<file path="config.mk">
export PLATFORM = asap7
export DESIGN_NAME = alu_issue
export DESIGN_NICKNAME = d
export VERILOG_FILES = /design/src/rtl/alu_issue_pkg.sv /design/src/rtl/alu_issue_regfile_2r1w.sv /design/src/rtl/alu_issue.sv
export SDC_FILE = /design/constraint.sdc
export NUM_CORES = 2
export LEC_CHECK = 0
export ABC_AREA = 1
export BUFFER_PORTS_ARGS = -buffer_cell BUFx4_ASAP7_75t_R
export CAP_MARGIN = 10
export CELL_PAD_IN_SITES_DETAIL_PLACEMENT = 0
export CELL_PAD_IN_SITES_GLOBAL_PLACEMENT = 1
export CORE_MARGIN = 2
export CORE_UTILIZATION = 30
export CORNER = BC
export DETAILED_ROUTE_END_ITERATION = 8
export PLACE_DENSITY_LB_ADDON = 0.05
export SYNTH_ARGS = -nofsm -noshare
export SYNTH_HDL_FRONTEND = slang
export SYNTH_HIERARCHICAL = 1
export SYNTH_MINIMUM_KEEP_SIZE = 0
export SYNTH_SLANG_ARGS = --single-unit
export TNS_END_PERCENT = 10
</file>
<file path="constraint.sdc">
# times in ps, capacitances in fF
create_clock -name clk -period 600 [get_ports clk]
set_input_delay 180 -clock clk [delete_from_list [all_inputs] [get_ports clk]]
set_output_delay 180 -clock clk [all_outputs]
set_load 1 [all_outputs]
</file>
<file path="src/rtl/alu_issue_pkg.sv">
// Shared decode constants and the issue-entry layout for the ALU issue stage.
// Included by the issue top and its register file.
package alu_issue_pkg;

    localparam int NREG   = 32;
    localparam int XLEN   = 32;
    localparam int RIDX_W = $clog2(NREG);

    localparam logic [6:0] OPC_OP     = 7'b0110011;
    localparam logic [6:0] OPC_OP_IMM = 7'b0010011;

    localparam logic [6:0] F7_BASE = 7'b0000000;
    localparam logic [6:0] F7_ALT  = 7'b0100000;

    typedef enum logic [2:0] {
        ALU_ADD  = 3'b000,
        ALU_SL   = 3'b001,
        ALU_SLT  = 3'b010,
        ALU_SLTU = 3'b011,
        ALU_XOR  = 3'b100,
        ALU_SR   = 3'b101,
        ALU_OR   = 3'b110,
        ALU_AND  = 3'b111
    } alu_funct3_e;

    typedef struct packed {
        logic              op;
        logic              op_imm;
        logic [2:0]        funct3;
        logic [6:0]        funct7;
        logic [XLEN-1:0]   a;
        logic [XLEN-1:0]   b;
        logic [RIDX_W-1:0] rd;
        logic              illegal;
    } issue_t;

    // Shift-immediates carry a 5-bit shamt in the rs2 field, not a 12-bit immediate.
    function automatic logic is_shift(input logic [2:0] f3);
        return (f3 == ALU_SL) || (f3 == ALU_SR);
    endfunction

endpackage

</file>
<file path="src/rtl/alu_issue_regfile_2r1w.sv">
// Register file: two async reads, one sync write, x0 hardwired to zero.
// Latency: reads combinational; a same-cycle write is bypassed onto the read ports.
// Backpressure: none, writes are always accepted.
module regfile_2r1w #(
    parameter int NREG = 32,
    parameter int XLEN = 32,
    parameter int AW   = $clog2(NREG)
) (
    input  logic            clk,
    input  logic [AW-1:0]   rs1_addr_i,
    output logic [XLEN-1:0] rs1_data_o,
    input  logic [AW-1:0]   rs2_addr_i,
    output logic [XLEN-1:0] rs2_data_o,
    input  logic            wr_en_i,
    input  logic [AW-1:0]   wr_addr_i,
    input  logic [XLEN-1:0] wr_data_i
);

    logic [XLEN-1:0] mem_q [NREG];

    always_ff @(posedge clk) begin
        if (wr_en_i && (wr_addr_i != '0)) begin
            mem_q[wr_addr_i] <= wr_data_i;
        end
    end

    function automatic logic [XLEN-1:0] rd_port(input logic [AW-1:0] addr);
        logic [XLEN-1:0] val;
        if (addr == '0) begin
            val = '0;
        end else if (wr_en_i && (wr_addr_i == addr)) begin
            val = wr_data_i;
        end else begin
            val = mem_q[addr];
        end
        return val;
    endfunction

    assign rs1_data_o = rd_port(rs1_addr_i);
    assign rs2_data_o = rd_port(rs2_addr_i);

endmodule

</file>
<file path="src/rtl/alu_issue.sv">
// Decode/issue stage for RV32I OP/OP-IMM into the integer ALU, with RAW scoreboard.
// Latency: 1 cycle accept-to-out_valid, one instruction per cycle without hazards.
// Backpressure: out_ready low holds the output entry; in_ready drops on hazard, full output or flush.
import alu_issue_pkg::*;

module alu_issue (
    input  logic              clk,
    input  logic              rst_n,
    input  logic              in_valid,
    output logic              in_ready,
    input  logic [31:0]       in_instr,
    output logic              out_valid,
    input  logic              out_ready,
    output logic              out_op,
    output logic              out_op_imm,
    output logic [2:0]        out_funct3,
    output logic [6:0]        out_funct7,
    output logic [XLEN-1:0]   out_a,
    output logic [XLEN-1:0]   out_b,
    output logic [RIDX_W-1:0] out_rd,
    output logic              out_illegal,
    input  logic              wb_en,
    input  logic [RIDX_W-1:0] wb_rd,
    input  logic [XLEN-1:0]   wb_data,
    input  logic              flush
);

    logic [6:0]        opcode;
    logic [2:0]        f3;
    logic [RIDX_W-1:0] rs1, rs2, rd;
    logic              is_op, is_imm, illegal;
    logic [XLEN-1:0]   rs1_val, rs2_val;

    assign opcode  = in_instr[6:0];
    assign rd      = in_instr[11:7];
    assign f3      = in_instr[14:12];
    assign rs1     = in_instr[19:15];
    assign rs2     = in_instr[24:20];
    assign is_op   = (opcode == OPC_OP);
    assign is_imm  = (opcode == OPC_OP_IMM);
    assign illegal = ~(is_op | is_imm);

    regfile_2r1w #(.NREG(NREG), .XLEN(XLEN)) u_rf (
        .clk        (clk),
        .rs1_addr_i (rs1),
        .rs1_data_o (rs1_val),
        .rs2_addr_i (rs2),
        .rs2_data_o (rs2_val),
        .wr_en_i    (wb_en),
        .wr_addr_i  (wb_rd),
        .wr_data_i  (wb_data)
    );

    logic [NREG-1:0] busy_q, busy_d, wb_mask, busy_eff;
    issue_t          dec, out_q, out_d;
    logic            out_valid_q, out_valid_d;
    logic            hazard, accept;

    always_comb begin
        wb_mask = '0;
        if (wb_en) begin
            wb_mask[wb_rd] = 1'b1;
        end
    end

    // A register being written back this cycle is already readable through the bypass.
    assign busy_eff = busy_q & ~wb_mask;
    assign hazard   = ~illegal & (busy_eff[rs1] | (is_op & busy_eff[rs2]));
    assign in_ready = (~out_valid_q | out_ready) & ~hazard & ~flush;
    assign accept   = in_valid & in_ready;

    always_comb begin
        dec         = '0;
        dec.op      = ~illegal;
        dec.op_imm  = is_imm;
        dec.funct3  = f3;
        dec.funct7  = in_instr[31:25];
        dec.rd      = rd;
        dec.illegal = illegal;
        if (is_op) begin
            dec.a = rs1_val;
            dec.b = rs2_val;
        end else if (is_imm) begin
            dec.a = rs1_val;
            dec.b = is_shift(f3) ? XLEN'(rs2) : {{20{in_instr[31]}}, in_instr[31:20]};
        end
    end

    always_comb begin
        out_valid_d = out_valid_q;
        out_d       = out_q;
        if (flush) begin
            out_valid_d = 1'b0;
        end else if (accept) begin
            out_valid_d = 1'b1;
            out_d       = dec;
        end else if (out_ready) begin
            out_valid_d = 1'b0;
        end

        busy_d = busy_q & ~wb_mask;
        // A flushed entry never writes back, so its destination must be released here.
        if (flush && out_valid_q && !out_q.illegal && (out_q.rd != '0)) begin
            busy_d[out_q.rd] = 1'b0;
        end
        if (accept && !illegal && (rd != '0)) begin
            busy_d[rd] = 1'b1;
        end
    end

    always_ff @(posedge clk or negedge rst_n) begin
        if (!rst_n) begin
            out_valid_q <= 1'b0;
            out_q       <= '0;
            busy_q      <= '0;
        end else begin
            out_valid_q <= out_valid_d;
            out_q       <= out_d;
            busy_q      <= busy_d;
        end
    end

    assign out_valid   = out_valid_q;
    assign out_op      = out_q.op;
    assign out_op_imm  = out_q.op_imm;
    assign out_funct3  = out_q.funct3;
    assign out_funct7  = out_q.funct7;
    assign out_a       = out_q.a;
    assign out_b       = out_q.b;
    assign out_rd      = out_q.rd;
    assign out_illegal = out_q.illegal;

endmodule

</file>
==> flow_summary.json <==
{
  "failed_checks": "max-slew violations",
  "postSynthCellCount": 8469,
  "cts_root_buffer": "BUFx16f_ASAP7_75t_R",
  "detailed_place_hpwl_um": 27310,
  "synthArstFlopShare_pct": 10.39,
  "globalplace.congestion": 0.5794,
  "post_synth_main_area_contributors": "DFFHQNx1_ASAP7_75t_R 28%, NAND2x1_ASAP7_75t_R 9.7%, AOI21x1_ASAP7_75t_R 8.9%, AO21x1_ASAP7_75t_R 8.5%, OAI21x1_ASAP7_75t_R 7.7%",
  "syn_avg_cell_area_um2": 0.1226,
  "timing.setup.tns_ps": 0,
  "grt_util_all_layers_pct": 12.10,
  "outcome": "finished, violations left",
  "max-vdd-ir-drop_mv": 3.698,
  "critPathMaxStageDelay_ps": 25,
  "report.final.slew_viol_count": 49,
  "area_delta_synth_final_pct": 5.363,
  "vias_per_cell": 8.849,
  "final-hold-violation-count": 0,
  "placement_rows": 217,
  "starting_drc_count_in_detailed_routing": 1221,
  "num_antenna_cells": 0,
  "m2Wirelength_um": 17800,
  "pin_count_of_the_biggest_net_entering_global_routing": 75,
  "routed-via-count": 80730,
  "skew_final_ps": 9.703,
  "p_leak_uw": 0.6376,
  "cts_resized": 0,
  "grt_pass1_wl_um": 54940,
  "m4RoutedLength_um": 2586,
  "die_h_um": 62.84,
  "drc_errors": 0,
  "synth.yosys.seq_area_share_pct": 32.05,
  "fmax_mhz": 1716,
  "wl_per_cell_um": 4.553,
  "path_cells": "BUFx4 > INVx2 > NAND3x2 > INVx4 > AOI21x1 > INVx1 > NAND2x1 > AOI211x1 > OAI21x1 > NOR2x1 > OAI21x1 > AOI21x1 > BUFx4",
  "grt_pass1_vias": 67430,
  "fillCellCount": 16530,
  "setup_viol": 0,
  "fin_worst_hold_slack_ps": 38.47,
  "clk-insertion-delay-late_ps": 99,
  "synth_seq_cells": 1107,
  "boundaryPins": 159,
  "wirelength_um": 41540,
  "share_of_cells_above_drive_strength_1_pct": 20.33,
  "post-synth-top-area-fraction_pct": 27.85,
  "initial_utilization_pct": 30.17,
  "synth_top_flop_cell": "DFFHQNx1_ASAP7_75t_R",
  "tritoncts": "done",
  "clock_tree.htree_level_count": 3,
  "power_per_unit_of_standard_cell_area_mw_per_mm2": 8825,
  "path_class": "in -> out",
  "critical_path_endpoint_category": "output pin",
  "core_area_mm2": 0.003442,
  "ys_warn_count": 34,
  "port_buffers": 158,
  "ant_nets": 0,
  "critPathMaxFanout": 8,
  "first_pass_iters": 4,
  "die_w_um": 62.84,
  "worst-endpoint-required_ps": 420,
  "timing.critical_path.max_delay_family": "buffers and inverters",
  "number_of_buffers_added_for_setup_after_cts": 0,
  "routed-wl-m3_um": 20120,
  "maxSlewHeadroom_pct": -6.739,
  "cts.path.max_buffers": 4,
  "grt_overflow": 0,
  "finalWorstPathRequiredPeriod_ps": 582.9,
  "cts-hold-fix-buffers": 0,
  "post_synth_instance_area_mm2": 0.001039,
  "crit_path_top_delay_cell": "BUFx4_ASAP7_75t_R",
  "worst_ep_arrival_ps": 403,
  "min_period_over_period_pct": 97.15,
  "rsz_0062_raised_after_global_routing": "false",
  "maxcap_viol_count": 0,
  "synth_cell_types": 40,
  "clk_pin_slew_ps": 12,
  "finish.net_count": 8492,
  "cts_sinks": 1107,
  "synthDominantAreaCellType": "DFFHQNx1_ASAP7_75t_R",
  "floorplan.die_area_mm2": 0.003949,
  "slew_at_the_pin_closest_to_its_max_slew_limit_ps": 341.6,
  "holdCritPathClass": "reg -> reg",
  "buffering_stage_count_on_the_worst_path_with_inverters_included": 5,
  "startpoint_type": "input pin",
  "tritoncts.num_buffers": 75
}
==> flip-flops by register name (all words and copies together) (netlist names) <==
name         count
u_rf/mem_q     992
busy_q          32
out_a           32
out_b           32
out_funct7       7
out_rd           5
out_funct3       3
out_illegal      1
out_op           1
out_op_imm       1
out_valid        1
==> power breakdown <==
group | switching, µW | total, µW | internal (µW)
clock network | 1160 | 3070 | 1910
registers | 497 | 4030 | 3530
logic | 1360 | 2560 | 1210
total | 3010 | 9660 | 6640
==> worst register-to-register path: cells and delay by family (launching register included) <==
kind / cells / stage delay (ps)
AND/OR/NAND/NOR: 4 / 77
buffers and inverters: 4 / 148
AO/OA/AOI/OAI: 7 / 107
flip-flops: 1 / 45
==> final cells by class <==
type                       instances  area [µm²]  share of cell area, %
clock inverter                     8      0.6561                0.05996
inverter                         526       23.81                  2.176
tie                              115       5.030                 0.4597
sequential                      1107       332.9                  30.42
tap                              653       19.04                  1.740
timing repair buffer             549       58.38                  5.335
clock buffer                     122       38.91                  3.556
multi-input combinational       6043       615.6                  56.26
==> worst paths after layout <==
check | slack [ps] | cells past startpoint | end | start
min in group asynchronous | 91 | 1 | busy_q[1]$_DFF_PN0_ | rst_n
max in group asynchronous | 382 | 2 | out_a[28]$_DFFE_PN0P_ | rst_n
hold / removal | 38 | 1 | out_funct7[6]$_DFFE_PN0P_ | out_funct7[6]$_DFFE_PN0P_
hold reg to reg | 38 | 1 | out_funct7[6]$_DFFE_PN0P_ | out_funct7[6]$_DFFE_PN0P_
setup reg to reg | 214 | 15 | busy_q[7]$_DFF_PN0_ | busy_q[1]$_DFF_PN0_
setup / recovery | 17 | 13 | in_ready | wb_rd[1]
==> metrics by stage <==
step	instance area (µm²)	setup slack, ps	power (µW)	instances	util [%]
after floorplan	1044	34.67	6263	8583	-
after global placement	1054	16.07	6648	8990	30.61
after detailed placement	1054	18.16	6650	8991	30.62
after CTS	1094	19.24	9682	9121	31.77
after global routing	1094	6.103	9916	9123	31.79
final	1094	17.09	9657	9123	31.79
==> cell usage after synthesis (all sizes together), types with 6 or more instances <==
cell	count
NAND2	1173
DFFASRHQN	115
OAI22	64
OR5	31
NAND3	115
OA21	759
OAI21	688
AND2	165
AO32	6
NOR2	904
AO21	1041
INV	526
DFFHQN	992
AOI21	796
OR2	16
AND3	99
XNOR2	10
AOI211	161
BUF	792
==> kinds of logic after synthesis <==
group                  after synthesis  share of synthesized area, %
AO/OA/AOI/OAI                     3525                         36.74
XOR/XNOR                            10                        0.1544
buffers and inverters             1318                         8.696
flip-flops                        1107                         32.05
other                                1                      0.004211
AND/OR/NAND/NOR                   2508                         22.35
==> placed cells by master, fill, tap and decap left out, types with 9 or more instances in the layout <==
cell type	instances
AND2x2_ASAP7_75t_R	163
AO21x2_ASAP7_75t_R	28
INVx2_ASAP7_75t_R	9
BUFx2_ASAP7_75t_R	18
AO21x1_ASAP7_75t_R	1013
XNOR2x2_ASAP7_75t_R	10
BUFx6f_ASAP7_75t_R	114
BUFx4f_ASAP7_75t_R	10
BUFx3_ASAP7_75t_R	273
NAND2x1_ASAP7_75t_R	1145
INVx3_ASAP7_75t_R	12
BUFx12_ASAP7_75t_R	12
BUFx24_ASAP7_75t_R	70
NAND3x2_ASAP7_75t_R	13
DFFHQNx1_ASAP7_75t_R	992
OAI21x1_ASAP7_75t_R	688
NAND2x2_ASAP7_75t_R	28
BUFx16f_ASAP7_75t_R	12
OR2x2_ASAP7_75t_R	16
NAND3x1_ASAP7_75t_R	102
OA21x2_ASAP7_75t_R	759
AOI211x1_ASAP7_75t_R	161
BUFx4_ASAP7_75t_R	155
DFFASRHQNx1_ASAP7_75t_R	115
AND3x1_ASAP7_75t_R	99
INVx1_ASAP7_75t_R	505
AOI21x1_ASAP7_75t_R	796
NOR2x1_ASAP7_75t_R	901
OAI22x1_ASAP7_75t_R	64
TIEHIx1_ASAP7_75t_R	115
OR5x1_ASAP7_75t_R	31
==> per-layer routing <==
layer	track usage, %	part of all wire [%]	vias to the layer above
M1	-	-	28010
M2	29.26	43	48430
M3	24.96	48	3909
M4	2.264	6.2	388
M5	2.019	2.5	2
M6	0	0.0024	0
M7	0	0	-
No activity file was read; power rests on OpenSTA's default activity.
